===== src/rtl/uart_tx_scheduler.sv =====
// Round-robin scheduler that frames byte streams from NUM_CH requesters
// (SYNC, channel ID, payload, XOR checksum) onto a single UART transmitter.
module uart_tx_scheduler #(
  parameter int          NUM_CH    = 4,
  parameter int          MAX_LEN   = 16,
  parameter logic [7:0]  SYNC_BYTE = 8'hA5
) (
  input  logic                  clk,
  input  logic                  reset,
  input  logic [NUM_CH-1:0]     ch_valid,
  input  logic [8*NUM_CH-1:0]   ch_data,
  input  logic [NUM_CH-1:0]     ch_last,
  output logic [NUM_CH-1:0]     ch_ready,
  input  logic                  uart_ready_to_send,
  output logic [7:0]            uart_tx_in,
  output logic                  uart_tx_en,
  output logic                  busy,
  output logic [3:0]            active_ch
);

  typedef enum logic [2:0] {ST_IDLE, ST_SYNC, ST_ID, ST_DATA, ST_CSUM} frame_state_e;
  typedef enum logic [1:0] {PH_LOAD, PH_ISSUE, PH_WAIT_BUSY, PH_WAIT_DONE} phase_e;

  frame_state_e state_q;
  phase_e       phase_q;
  logic [7:0]   tx_in_q;
  logic         busy_q;
  logic [3:0]   active_ch_q;
  logic [3:0]   ptr_q;
  logic [7:0]   csum_q;
  logic [7:0]   cnt_q;
  logic         end_q;

  logic [15:0]  valid_pad_s;
  logic [15:0]  last_pad_s;
  logic [127:0] data_pad_s;
  logic         g_valid_s;
  logic         g_last_s;
  logic [7:0]   g_byte_s;
  logic         gnt_found_d;
  logic [3:0]   gnt_idx_d;
  logic [3:0]   ptr_d;
  logic         end_d;
  logic         fire_s;

  function automatic logic [7:0] csum_fold(input logic [7:0] acc, input logic [7:0] b);
    return acc ^ b;
  endfunction

  // Pad the per-channel vectors to 16 channels so a 4-bit index always fits.
  assign valid_pad_s = 16'(ch_valid);
  assign last_pad_s  = 16'(ch_last);
  assign data_pad_s  = 128'(ch_data);
  assign g_valid_s   = valid_pad_s[active_ch_q];
  assign g_last_s    = last_pad_s[active_ch_q];
  assign g_byte_s    = data_pad_s[{active_ch_q, 3'b000} +: 8];

  assign uart_tx_in  = tx_in_q;
  assign uart_tx_en  = fire_s;
  assign busy        = busy_q;
  assign active_ch   = active_ch_q;

  // Round-robin search: first valid channel at or above the pointer, wrapping.
  always_comb begin
    int   cand;
    logic hit;
    gnt_found_d = 1'b0;
    gnt_idx_d   = 4'd0;
    cand        = 0;
    hit         = 1'b0;
    for (int k = 0; k < NUM_CH; k++) begin
      cand        = int'(ptr_q) + k;
      cand        = (cand >= NUM_CH) ? cand - NUM_CH : cand;
      hit         = !gnt_found_d && valid_pad_s[4'(cand)];
      gnt_idx_d   = hit ? 4'(cand) : gnt_idx_d;
      gnt_found_d = gnt_found_d | hit;
    end
  end

  // Send strobe and same-cycle payload handshake to the granted channel.
  always_comb begin
    fire_s   = (phase_q == PH_ISSUE) && uart_ready_to_send &&
               ((state_q != ST_DATA) || g_valid_s);
    ch_ready = '0;
    for (int i = 0; i < NUM_CH; i++) begin
      ch_ready[i] = fire_s && (state_q == ST_DATA) && (active_ch_q == 4'(i));
    end
  end

  assign ptr_d = (active_ch_q == 4'(NUM_CH - 1)) ? 4'd0 : active_ch_q + 4'd1;
  assign end_d = g_last_s || (cnt_q == 8'(MAX_LEN - 1));

  // Frame FSM: frame state plus per-byte handshake phase.
  always_ff @(posedge clk or negedge reset) begin
    if (!reset) begin
      state_q     <= ST_IDLE;
      phase_q     <= PH_LOAD;
      tx_in_q     <= 8'h00;
      busy_q      <= 1'b0;
      active_ch_q <= 4'd0;
      ptr_q       <= 4'd0;
      csum_q      <= 8'h00;
      cnt_q       <= 8'd0;
      end_q       <= 1'b0;
    end else if (state_q == ST_IDLE) begin
      phase_q <= PH_LOAD;
      if (gnt_found_d) begin
        active_ch_q <= gnt_idx_d;
        busy_q      <= 1'b1;
        csum_q      <= {4'b0000, gnt_idx_d};
        cnt_q       <= 8'd0;
        end_q       <= 1'b0;
        state_q     <= ST_SYNC;
      end
    end else begin
      case (phase_q)
        PH_LOAD: begin
          case (state_q)
            ST_SYNC: begin
              tx_in_q <= SYNC_BYTE;
              phase_q <= PH_ISSUE;
            end
            ST_ID: begin
              tx_in_q <= {4'b0000, active_ch_q};
              phase_q <= PH_ISSUE;
            end
            ST_DATA: begin
              if (g_valid_s) begin
                tx_in_q <= g_byte_s;
                phase_q <= PH_ISSUE;
              end
            end
            ST_CSUM: begin
              tx_in_q <= csum_q;
              phase_q <= PH_ISSUE;
            end
            default: state_q <= ST_IDLE;
          endcase
        end
        PH_ISSUE: begin
          if (fire_s) begin
            phase_q <= PH_WAIT_BUSY;
            if (state_q == ST_DATA) begin
              csum_q <= csum_fold(csum_q, tx_in_q);
              cnt_q  <= cnt_q + 8'd1;
              end_q  <= end_d;
            end
          end else if ((state_q == ST_DATA) && !g_valid_s) begin
            // Requester withdrew: go back and reload once it returns.
            phase_q <= PH_LOAD;
          end
        end
        PH_WAIT_BUSY: begin
          if (!uart_ready_to_send) begin
            phase_q <= PH_WAIT_DONE;
          end
        end
        PH_WAIT_DONE: begin
          if (uart_ready_to_send) begin
            phase_q <= PH_LOAD;
            case (state_q)
              ST_SYNC: state_q <= ST_ID;
              ST_ID:   state_q <= ST_DATA;
              ST_DATA: state_q <= end_q ? ST_CSUM : ST_DATA;
              ST_CSUM: begin
                state_q <= ST_IDLE;
                busy_q  <= 1'b0;
                ptr_q   <= ptr_d;
              end
              default: state_q <= ST_IDLE;
            endcase
          end
        end
        default: phase_q <= PH_LOAD;
      endcase
    end
  end

endmodule


===== config.mk =====
export PLATFORM = asap7
export DESIGN_NAME = uart_tx_scheduler
export DESIGN_NICKNAME = d
export VERILOG_FILES = /design/src/rtl/uart_tx_scheduler.sv
export SDC_FILE = /design/constraint.sdc
export NUM_CORES = 1
export LEC_CHECK = 0
export ABC_AREA = 1
export BUFFER_PORTS_ARGS = -buffer_cell BUFx2_ASAP7_75t_R
export CELL_PAD_IN_SITES_DETAIL_PLACEMENT = 1
export CELL_PAD_IN_SITES_GLOBAL_PLACEMENT = 1
export CORE_AREA = 2.5 2.5 12.6 12.8
export CORNER = WC
export DETAILED_ROUTE_END_ITERATION = 12
export DIE_AREA = 0 0 15.1 15.3
export PLACE_DENSITY_LB_ADDON = 0.05
export SLEW_MARGIN = 20
export SYNTH_ARGS = -nofsm -noshare
export SYNTH_HDL_FRONTEND = slang
export SYNTH_SLANG_ARGS = --single-unit

===== constraint.sdc =====
# times in ps, capacitances in fF
create_clock -name clk -period 550 [get_ports clk]
set_clock_uncertainty 10 [all_clocks]
set_input_delay 110 -clock clk [delete_from_list [all_inputs] [get_ports clk]]
set_output_delay 110 -clock clk [all_outputs]
set_load 1 [all_outputs]

* Yosys cells after proc, flatten, opt, wreduce, memory -nomap -nowiden
Index checks and enable logic that the tools add are counted.
** Storage, ports and cells
- Register bits :: 39
- Input bits :: 43
** Cells by class
- Add/sub/neg operators :: 9
- Order comparisons :: 9
- Eq/ne operators :: 20
- Shifts and indexed selects :: 1
- Mux-type cells :: 62
- Bitwise gates (word level) :: 5
- Reduce and logical (&&, ||, !) cells :: 37
** Operators by type and width (number)
- $shiftx 128x8->8 :: 1
- $mux 8 :: 11
- $mux 4 :: 9
- $pmux 8 s4 :: 1
- $bmux 1 s4 :: 6
- $lt 4x6->1 const B :: 4
- $mux 1 :: 20
- $reduce_and 4->1 :: 5
- $sub 4x3->4 const B :: 4
- $ge 5x3->1 const B :: 3
- $mux 3 :: 5
- $mux 2 :: 6
- $reduce_bool 2->1 :: 6
- $logic_and 1x1->1 :: 11
- $add 4x2->5 const B :: 2
- $ne 3x3->1 const B :: 3
- $pmux 3 s3 :: 1
- $add 8x1->8 const B :: 1
- $eq 4x2->1 const B :: 2
- $eq 8x4->1 const B :: 1
- $ne 4x4->1 const B :: 2
- $pmux 2 s4 :: 1
- $xor 8x8->8 :: 1
- $eq 3x2->1 const B :: 2
- other kinds (27) :: 35

* Depth between registers and ports, before layout
Gate-level depths: netlist (run 1).
- Depth in word-level cells :: 16
- Gate-level depth with buffers :: 12

* Worst setup path before layout (run 1)
No wires, ideal clock.
- Path type :: register to register
- From :: register state_q[2]
- To :: register tx_in_q[3], in the netlist uart_tx_in[3]
- Setup time :: 34.7 ps
- Data arrival time :: 445.7 ps
- Required time :: 505.3 ps
- Slack :: 59.6 ps
- Stages on the path, launching flop included :: 9
- Path buffers :: 1
- Period minus slack after synthesis :: 490.4 ps
- Path through :: DFFASRHQNx1 -> NAND2x1 -> NOR2x2 -> INVx4 -> AND2x2 -> OAI21x1 -> NOR2x1 -> BUFx6f -> AO21x1
** Between the ends
- Cells in the longest elaborated chain, start to end :: 3
** RTL lines
- start: declaration :: RTL line 24 : frame_state_e state_q;
- start signal: assignment :: RTL line 164 : ST_DATA: state_q <= end_q ? ST_CSUM : ST_DATA;
- $eq 3x2->1, or another cell as far along :: RTL line 118 : case (state_q)
- $reduce_bool 4->1 (no source line), or another cell as far along
- $reduce_and 4->1 (no source line)
- end signal: assignment :: RTL line 124 : tx_in_q <= {4'b0000, active_ch_q};
- end signal: assignment :: RTL line 129 : tx_in_q <= g_byte_s;
- end signal: assignment :: RTL line 134 : tx_in_q <= csum_q;
- end: declaration :: RTL line 26 : logic [7:0] tx_in_q;
Parallel ways exist; a longest one is shown, timed or not.
A chain may end at the register's enable or synchronous reset.

* Final worst setup path (run 1)
- From :: register active_ch_q[0], in the netlist active_ch[0]
- To :: output ch_ready[2]
** Between the ends
- Cells in the longest elaborated chain, start to end :: 6
** RTL lines
- start: declaration :: RTL line 28 : logic [3:0] active_ch_q;
- start signal: assignment :: RTL line 108 : active_ch_q <= gnt_idx_d;
- $bmux 1 s4 :: RTL line 54 : assign g_valid_s = valid_pad_s[active_ch_q];
- $mux 1 (implied by the code) :: RTL line 54
- $logic_or 1x1->1 :: RTL line 83 : ((state_q != ST_DATA) || g_valid_s);
- $logic_and 1x1->1 :: RTL line 82 : fire_s = (phase_q == PH_ISSUE) && uart_ready_to_send &&
- $logic_and 1x1->1 :: RTL line 86 : ch_ready[i] = fire_s && (state_q == ST_DATA) && (active_ch_q == 4'(i));
- $logic_and 1x1->1 (*) :: RTL line 86
- end: declaration :: RTL line 13 : output logic [NUM_CH-1:0] ch_ready,
Every way passes the cells marked *; elsewhere a longest branch is shown, timed or not. The select of a mux whose other input is x is not followed.

==> results of run 1 <==
[metrics by stage]
stage | instance area, um2 | util
after floorplan | 46.3 | -
final | 54.3 | 0.542
after global routing | 54.3 | 0.542
after detailed placement | 52.0 | 0.519
after CTS | 53.8 | 0.536
after global placement | 52.0 | 0.519
[kinds of logic after synthesis]
| family | after synthesis | synth area share |
|---|---|---|
| buffers and inverters | 63 | 0.0851 |
| XOR/XNOR | 12 | 0.0434 |
| AO/OA/AOI/OAI | 114 | 0.291 |
| AND/OR/NAND/NOR | 121 | 0.265 |
| other | 2 | 0.00196 |
| flip-flops | 37 | 0.314 |
[layer usage]
metal  part of all wire  GRT usage  wire, um  vias up
M7                    0          0         0        -
M6                    0          0         0        0
M5                0.050     0.0191        55        0
M4                0.062     0.0165        68       42
M3                 0.51      0.123       553      128
M2                 0.38      0.117       417     1861
M1                    -          -         -     1338
[critical path: cells and delay by family, from the launching register on]
kind / cells / cell delay (ps)
compound gates: 1 / 35
flops: 1 / 110
buf+inv: 2 / 72
simple gates: 4 / 121
[path summary, 6_finish.rpt]
kind                              start  depth (start not counted)            end
max                        active_ch[0]                          7    ch_ready[2]
min reg2reg                    cnt_q[4]                          1       cnt_q[4]
min                               reset                          1  uart_tx_in[6]
max in group asynchronous         reset                          3          end_q
max reg2reg                active_ch[0]                         10       cnt_q[1]
min in group clk             ch_data[1]                          4  uart_tx_in[1]
[where the power goes]
part	switching [mW]	total [mW]	internal, mW
Combinational	0.00521	0.0108	0.00502
Sequential	0	0.0370	0.0369
Clock	0.0210	0.0351	0.0140
[repair_timing]
item	4_1_cts	5_1_grt
endpoints found under the setup margin	9	5
resized for setup	3	5
setup buffers	12	1
pin swaps	1	6
[flip-flops by register name, summed over array words and instances (netlist names)]
name,count
uart_tx_in,8
cnt_q,8
state_q,3
active_ch,2
csum_q,8
end_q,1
ptr_q,4
busy,1
phase_q,2
[cells in the mapped netlist (6+ instances only)]
| cell | number | share of area |
|---|---|---|
| INVx1_ASAP7_75t_R | 46 | 0.045 |
| DFFASRHQNx1_ASAP7_75t_R | 37 | 0.31 |
| OAI21x1_ASAP7_75t_R | 37 | 0.097 |
| AO21x1_ASAP7_75t_R | 33 | 0.065 |
| NOR2x1_ASAP7_75t_R | 33 | 0.065 |
| AND2x2_ASAP7_75t_R | 27 | 0.053 |
| NAND2x1_ASAP7_75t_R | 27 | 0.053 |
| AO22x1_ASAP7_75t_R | 14 | 0.041 |
| AOI21x1_ASAP7_75t_R | 11 | 0.029 |
| OA21x2_ASAP7_75t_R | 9 | 0.021 |
| XNOR2x2_ASAP7_75t_R | 9 | 0.032 |
| AND3x1_ASAP7_75t_R | 8 | 0.016 |
| NAND2x2_ASAP7_75t_R | 8 | 0.026 |
| BUFx2_ASAP7_75t_R | 7 | 0.011 |
| OR3x1_ASAP7_75t_R | 6 | 0.012 |
[cell type report]
cell class                      count  area, um2
Fill cell                         752       46.0
Multi-Input combinational cell    247       26.9
Sequential cell                    37       14.0
Timing Repair Buffer               83       6.53
Inverter                           50       2.30
Tap cell                           74       2.16
Tie cell                           39       1.71
Clock buffer                        7      0.612
Clock inverter                      1     0.0729
==> parameters.txt, run 1 <==
Parameter                              Value

Outcome
  Result of the run    finished, final reports clean

Pwr
  Total power density per cell area    between 1500 and 2000 nW/um2
  Power, Total    just over 80 uW
  Static leakage    about 680 nW
  Worst vdd rail ir drop    0.672 mV

Global route
  Overall fraction of global-route tracks in use    0.0570
  Via count of the first global-routing pass    ~3300
  Maximum number of pins on one net before global-route repair    35
  First-pass GRT wire length    1680 um
  Grt ovf    0

Detailed routing
  Vias per Instance    6.26
  Routed wire length per instance    roughly 2.0 um
  Total routed wirelength    approximately 1100 um
  Total vias in the final route    3369
  DR pass1 iterations    2
  Post-route antenna net violation count    0
  Post-route DRC violation count    0
  Iteration-0 DRC Markers    33

Finish
  Most common cell after layout, fill and taps aside    BUFx2_ASAP7_75t_R
  Proportion of layout cells with a drive suffix above 1    0.336
  Area overhead of the layout relative to synthesis    21.5%
  Final Net Count    506
  Count of antenna diodes in the layout    0
  Filler-free cell count of the finished design    between 500 and 600
  Most used cells in the layout excluding fill and tap cells    BUFx2_ASAP7_75t_R, INVx1_ASAP7_75t_R, OAI21x1_ASAP7_75t_R, DFFASRHQNx1_ASAP7_75t_R, TIEHIx1_ASAP7_75t_R

Die
  Core region area    ~100 um2
  Height of the chip    between 15 and 20 um
  Initial core utilization    0.446
  FP Rows    37
  Top-Level Pins    61
  Die Outline Area    approximately 230 um2
  Die width    roughly 15 um

Logic synthesis
  Number of storage elements in the synthesis netlist    37
  Synth warnings    1
  Netlist cell types    34
  Async set or reset register ratio after synthesis    1.00
  Mean instance size in the synthesized netlist    between 0.1 and 0.15 um2
  Mapped cell area    44.7 um2
  Part of the Yosys area used for sequential elements    0.314
  Cells after Synth    349
  Dominant synthesized flop cell    DFFASRHQNx1_ASAP7_75t_R

Critical path
  Critical-path cell with the highest stage delay    DFFASRHQNx1_ASAP7_75t_R
  Crit start category    register
  Worst endpoint data arrival time    418 ps
  Required time of the critical path    roughly 430 ps
  Critical path type    reg2out
  Internal reg-to-reg setup slack    ~22 ps
  Maximum fanout encountered on the critical timing path    5
  Maximum cell stage delay along the critical path    around 110 ps
  Ordered cell list for the critical path    BUFx3 -> NAND2x1 -> AO21x1 -> AND2x2 -> NOR3x2 -> AND2x2 -> BUFx3
  Type of element capturing the critical path    primary output

Place
  Count of buffers from port buffering    58
  Last weighted congestion value of the routability-driven placer    between 0.5 and 0.6
  Half-perimeter wire length after detailed placement    between 800 and 900 um
  Pre-CTS worst setup slack    approximately 2.9 ps
  Placed cell count    roughly 520

STA
  Pins Over Slew Limit    0
  Headroom to the max-slew limit    0.561
  Smallest setup slack after layout    11.8 ps
  Smallest hold slack    a little over 8 ps
  Setup TNS    0 ps
  Total setup violations reported at the end of the flow    0
  Tmin final    around 540 ps
  Hold Vio Cnt, Final    0
  Maximum clock rate    approximately 1900 MHz
  Period utilization    0.979
  Unrepaired setup endpoints after global routing    yes
  Slew at the pin with the worst max-slew slack    141 ps

Clock network
  Number of buffers inserted during clock tree synthesis    5
  Clk pin slew, worst setup/hold paths    52 ps
  Clk Latency, worst-skew pair    about 81 ps
  TritonCTS clock tree    built
  Clock root buffer    BUFx2_ASAP7_75t_R
  Clock Tree Buf Depth    2
  Hold buffer count at cts    0
  H-tree level count    2
  Sink count of the clock tree    37

Job
  Number of violations of the max-capacitance limit    0

Hold path
  Class of the worst hold path    in2async
Power figures use the tool's default switching activity.
==> run 2: changes to the inputs <==
Settings changed: ABC_AREA 1 to unset, CORE_AREA 2.5 2.5 12.6 12.8 to 2.5 2.5 12.2 12.4, DIE_AREA 0 0 15.1 15.3 to 0 0 14.7 14.9.
==> run 2 against run 1 <==
Effect of this change: the flow now finishes with violations (setup timing); global-route usage barely moved; cell count shrank 8.6%; clock power hardly changed; synthesized cell count fell by 9.5%; wire length decreased by 4.5%; synthesized area down 11%; sequential share of layout area increased by 2.7 points; clock-buffer cell count did not move; critical path type unchanged; largest cell class unchanged; highest routed layer unchanged.
==> parameters.txt, run 2 <==
Parameter                              Value

Critical path
  Worst endpoint data arrival time    approximately 430 ps
  Length in cells of the worst reg-to-reg path    8
  Critical path type    reg2out
  Maximum fanout encountered on the critical timing path    6
  Crit start category    register
  Type of element capturing the critical path    primary output
  Required time of the critical path    430 ps

Clock network
  Clock Tree Buf Depth    2
  H-tree level count    2
  Clock root buffer    BUFx2_ASAP7_75t_R
  TritonCTS clock tree    built
  Number of buffers inserted during clock tree synthesis    5
  Sink count of the clock tree    37
  Clk Latency, worst-skew pair    81 ps
  Clk pin slew, worst setup/hold paths    roughly 55 ps

Global route
  Maximum number of pins on one net before global-route repair    33
  First-pass GRT wire length    1600 um
  Overall fraction of global-route tracks in use    0.0568
  Via count of the first global-routing pass    approximately 3200
  Grt ovf    0

Logic synthesis
  Most frequent cell after synthesis    INVx1_ASAP7_75t_R
  List of most frequent post-synthesis cells    INVx1_ASAP7_75t_R, DFFASRHQNx1_ASAP7_75t_R, OA211x2_ASAP7_75t_R
  Cell accounting for the most synthesized area    DFFASRHQNx1_ASAP7_75t_R
  Dominant synthesized flop cell    DFFASRHQNx1_ASAP7_75t_R
  Mean instance size in the synthesized netlist    about 0.13 um2
  Fraction of synthesized cell area taken by the top area cell type    0.351
  Async set or reset register ratio after synthesis    1.00
  Cells after Synth    between 300 and 400
  Number of storage elements in the synthesis netlist    37
  Synth warnings    1
  Cell types with the largest area share after synthesis    DFFASRHQNx1_ASAP7_75t_R, OA211x2_ASAP7_75t_R, NAND2x1_ASAP7_75t_R
  Mapped cell area    between 30 and 40 um2
  Part of the Yosys area used for sequential elements    0.351
  Netlist cell types    35

STA
  Pins Over Slew Limit    0
  Tmin final    roughly 550 ps
  Hold Vio Cnt, Final    0
  Period utilization    1.00
  Maximum clock rate    1810 MHz
  Total setup violations reported at the end of the flow    2
  Smallest setup slack after layout    -2.03 ps
  Slew at the pin with the worst max-slew slack    between 200 and 250 ps
  Smallest hold slack    roughly 38 ps
  Headroom to the max-slew limit    0.307
  Unrepaired setup endpoints after global routing    yes

Place
  Last weighted congestion value of the routability-driven placer    ~0.54
  Placed cell count    476
  Half-perimeter wire length after detailed placement    833 um
  Count of buffers from port buffering    58
  Area after DPL    roughly 47 um2
  Pre-CTS worst setup slack    15.8 ps

Detailed routing
  Post-route DRC violation count    0
  Post-route antenna net violation count    0
  Total routed wire length on the M2 layer    around 380 um
  Routed wire length per instance    approximately 2.1 um
  M4 wire length    77 um
  Total routed wirelength    about 1000 um
  DR pass1 iterations    3
  M3 routed wirelength    around 510 um
  Vias per Instance    6.61
  Iteration-0 DRC Markers    83
  Total vias in the final route    between 3000 and 4000

Die
  FP Rows    35
  Top-Level Pins    about 60
  Die Outline Area    219 um2
  Die width    14.7 um
  Height of the chip    14.9 um
  Core region area    90.8 um2
  Initial core utilization    0.440

Finish
  Filler-free cell count of the finished design    slightly below 500
  Most used cells in the layout excluding fill and tap cells    BUFx2_ASAP7_75t_R, INVx1_ASAP7_75t_R, DFFASRHQNx1_ASAP7_75t_R, TIEHIx1_ASAP7_75t_R, OA211x2_ASAP7_75t_R
  Multi-input gate area    approximately 23 um2
  Total non-filler cell area in the finished layout    49.2 um2
  Most common cell after layout, fill and taps aside    BUFx2_ASAP7_75t_R
  Final Net Count    approximately 460
  Reg area    14.0 um2
  Total of fill cells in the finished design    approximately 690
  Area overhead of the layout relative to synthesis    23.0%
  Count of antenna diodes in the layout    0
  Proportion of layout cells with a drive suffix above 1    0.396
  Post-layout util    0.541

Pwr
  Total power density per cell area    ~7900 nW/um2
  Static leakage    roughly 500 nW
  Worst vdd rail ir drop    approximately 2.3 mV

Hold path
  Worst hold stages    2
  Class of the worst hold path    in2reg

Outcome
  Violated checks    setup timing
  Result of the run    finished, violations left

Job
  Number of violations of the max-capacitance limit    0
[run 2: layout make-up]
| cell class | count | area share |
|---|---|---|
| tie | 39 | 0.0347 |
| timing repair buffer | 81 | 0.127 |
| sequential | 37 | 0.285 |
| clock buffer | 7 | 0.0125 |
| multi-input combinational | 215 | 0.458 |
| tap | 70 | 0.0415 |
| inverter | 42 | 0.0394 |
| clock inverter | 1 | 0.00148 |
[run 2: where the power goes]
part	leakage, nW	switching, mW	internal [mW]
clock network	10.0	0.0211	0.0140
logic	408	0.123	0.120
registers	82.6	0.0237	0.0862
total	500	0.168	0.220
[run 2: path summary, 6_finish.rpt]
path / start / end / slack (ps)
max: active_ch[1] / ch_ready[0] / -2
max in group asynchronous: reset / cnt_q[2] / 348
min: uart_ready_to_send / phase_q[0] / 38
max reg2reg: ptr_q[0] / csum_q[7] / 30
min in group asynchronous: reset / uart_tx_in[5] / 50
min reg2reg: busy / busy / 72
[run 2: timing repair]
item                                    4_1_cts  5_1_grt
hold buffers                                  0        0
setup buffers                                 7        1
resized for setup                            14        1
pin swaps                                     4        1
endpoints found under the setup margin        5       14
[run 2: metrics by stage]
| stage | power [mW] | setup TNS (ps) |
|---|---|---|
| after CTS | 0.389 | -13.3 |
| after floorplan | 0.305 | 0 |
| final | 0.388 | -2.16 |
| after global routing | 0.407 | -95.8 |
| after detailed placement | 0.345 | 0 |
| after global placement | 0.343 | 0 |
[run 2: routing by layer]
layer,up-vias,part of all wire,track usage
M7,-,0,0
M6,0,0,0
M5,0,0.073,0.0290
M4,52,0.074,0.0190
M3,140,0.49,0.112
M2,1790,0.37,0.117
M1,1269,-,-
[run 2: logic make-up after synthesis]
kind of cell              count (synthesis)  share of synthesized area
DFF                                      37                      0.351
buffers and inverters                    62                     0.0912
and+or+nand+nor                         112                      0.255
other                                     2                    0.00219
xor gates and xnor gates                  4                     0.0160
AOI/OAI and AO/OA                        99                      0.285
[run 2: critical path: stages (launching register included)]
cell                     delay, ps
DFFASRHQNx1_ASAP7_75t_R         91
BUFx3_ASAP7_75t_R               39
NAND2x1_ASAP7_75t_R             15
OA211x2_ASAP7_75t_R             59
NOR2x2_ASAP7_75t_R              29
AND3x4_ASAP7_75t_R              47
AND3x1_ASAP7_75t_R              41
BUFx3_ASAP7_75t_R               29
==> run 3: changes to the inputs <==
Settings changed: CAP_MARGIN set to 15, CELL_PAD_IN_SITES_GLOBAL_PLACEMENT 1 to 2, CORE_AREA 2.5 2.5 12.2 12.4 to 2.5 2.5 13.2 13.4, DIE_AREA 0 0 14.7 14.9 to 0 0 15.7 15.9, RECOVER_POWER set to 100.
==> run 3 against run 2 <==
Effect of this change: the flow still finishes with violations (setup timing); via count rose by 2.2%; largest power group unchanged; sequential share of layout area fell by 0.13 points; final area rose by 0.47%; wire length rose by 4.3%; first-iteration DRC count rose by 13%; register-to-register slack got worse by 4 ps; sequential cell count did not move.
==> parameters.txt, run 3 (synthesis results as in run 2) <==
Parameter                              Value

Die
  Die Outline Area    approximately 250 um2
  Die width    15.7 um
  Core region area    between 100 and 150 um2
  FP Rows    39
  Initial core utilization    0.357
  Height of the chip    15.9 um
  Top-Level Pins    between 60 and 70

Critical path
  Maximum cell stage delay along the critical path    127 ps
  Ordered cell list for the critical path    NAND2x1 -> OA211x2 -> NOR2x2 -> AND3x4 -> AND3x1 -> BUFx3
  Maximum fanout encountered on the critical timing path    5
  Required time of the critical path    approximately 430 ps
  Critical path type    reg2out
  Type of element capturing the critical path    primary output
  Crit start category    register
  Worst endpoint data arrival time    about 440 ps
  Critical-path cell with the highest stage delay    DFFASRHQNx1_ASAP7_75t_R

Clock network
  Clk Latency, worst-skew pair    81 ps
  Clock root buffer    BUFx4_ASAP7_75t_R
  Clock Tree Buf Depth    2
  H-tree level count    2
  TritonCTS clock tree    built
  Clk pin slew, worst setup/hold paths    approximately 37 ps
  Number of buffers inserted during clock tree synthesis    5
  Hold buffer count at cts    0
  Sink count of the clock tree    37

Finish
  Proportion of layout cells with a drive suffix above 1    0.387
  Most used cells in the layout excluding fill and tap cells    BUFx2_ASAP7_75t_R, INVx1_ASAP7_75t_R, DFFASRHQNx1_ASAP7_75t_R, TIEHIx1_ASAP7_75t_R, OA211x2_ASAP7_75t_R
  Most common cell after layout, fill and taps aside    BUFx2_ASAP7_75t_R
  Count of antenna diodes in the layout    0
  Final Net Count    ~460
  Total of fill cells in the finished design    about 800
  Post-layout util    0.441
  Area overhead of the layout relative to synthesis    23.6%
  Filler-free cell count of the finished design    approximately 500

Pwr
  Sequential share of power    0.290
  Internal cell power    226 uW
  Total power density per cell area    between 8000 and 9000 nW/um2
  P_sw    172 uW
  Switch share    0.431
  Worst vdd rail ir drop    ~2.7 mV
  Share of power burned in combinational logic    0.604
  Clk pwr share    0.106
  Static leakage    500 nW

Detailed routing
  Iteration-0 DRC Markers    between 90 and 100
  M4 wire length    between 70 and 80 um
  Post-route DRC violation count    0
  Total routed wirelength    1090 um
  Total vias in the final route    ~3300
  M3 routed wirelength    roughly 520 um
  Routed wire length per instance    between 2 and 2.5 um
  Post-route antenna net violation count    0
  Total routed wire length on the M2 layer    431 um
  DR pass1 iterations    3
  Vias per Instance    between 6 and 7

STA
  Smallest setup slack after layout    -11.4 ps
  Tmin final    approximately 560 ps
  Smallest hold slack    40.2 ps
  Pins Over Slew Limit    0
  Hold Vio Cnt, Final    0
  Period utilization    1.02
  Setup TNS    -33.9 ps
  Headroom to the max-slew limit    0.295
  Maximum clock rate    1780 MHz
  Unrepaired setup endpoints after global routing    yes
  Total setup violations reported at the end of the flow    4
  Slew at the pin with the worst max-slew slack    roughly 230 ps

Hold path
  Class of the worst hold path    in2reg

Global route
  Via count of the first global-routing pass    3196
  M2 track utilization from global routing    0.113
  Overall fraction of global-route tracks in use    0.0517
  Grt ovf    0
  Maximum number of pins on one net before global-route repair    39
  First-pass GRT wire length    between 1500 and 2000 um
  Global route hottest layer    M2
  Grt M3 use    0.102
  M4 usage    0.0176

Place
  Count of buffers from port buffering    between 50 and 60
  Last weighted congestion value of the routability-driven placer    0.542
  Half-perimeter wire length after detailed placement    852 um
  Placed cell count    roughly 490

Outcome
  Violated checks    setup timing
  Result of the run    finished, violations left

Job
  Number of violations of the max-capacitance limit    0
## run 3: through the flow
step                      setup slack (ps)  instance area, um2  power, mW
after global routing                 -24.8                49.4      0.417
after global placement                28.4                48.0      0.353
final                                -11.4                49.4      0.398
after CTS                            -11.3                49.3      0.401
after detailed placement              19.4                48.0      0.354
after floorplan                       19.7                41.6      0.305
## run 3: area by class of cell
type,instances,area (um2),area share
sequential,37,14.0,0.284
inverter,42,1.91,0.0387
tap,78,2.27,0.0460
multi-input combinational,215,22.5,0.456
tie,39,1.71,0.0345
clock inverter,2,0.160,0.00325
clock buffer,6,0.685,0.0139
timing repair buffer,80,6.12,0.124
## run 3: final timing paths
| path | slack, ps | cells past startpoint | end | startpoint |
|---|---|---|---|---|
| max in group asynchronous | 346 | 2 | cnt_q[6] | reset |
| min in group asynchronous | 55 | 1 | cnt_q[7] | reset |
| hold / removal | 40 | 2 | phase_q[0] | uart_ready_to_send |
| setup / recovery | -11 | 6 | ch_ready[2] | active_ch[1] |
| setup reg to reg | 26 | 8 | csum_q[0] | active_ch[1] |
| hold reg to reg | 72 | 1 | busy | busy |
## run 3: metal layers
| metal | vias up | part of all wire |
|---|---|---|
| M7 | - | 0 |
| M6 | 0 | 0 |
| M5 | 0 | 0.054 |
| M4 | 49 | 0.070 |
| M3 | 144 | 0.48 |
| M2 | 1863 | 0.40 |
| M1 | 1267 | - |
## run 3: repair_timing
action	CTS	global route
resized for setup	8	1
endpoints found under the setup margin	4	5
setup buffers	2	1
pin swaps	2	3
## run 3: critical path: cells and delay by family, from the launching register on
kind | cells | cell delay, ps
simple gates | 4 | 143
flops | 1 | 127
compound gates | 1 | 60
buf+inv | 1 | 29
## run 3: power groups by stage
stage / Sequential [mW] / Combinational [mW] / Clock [mW]
finish: 0.116 / 0.241 / 0.0422
global route: 0.117 / 0.255 / 0.0446
CTS: 0.116 / 0.243 / 0.0425
detailed placement: 0.117 / 0.238 / 0
global placement: 0.117 / 0.236 / 0
floorplan: 0.107 / 0.197 / 0
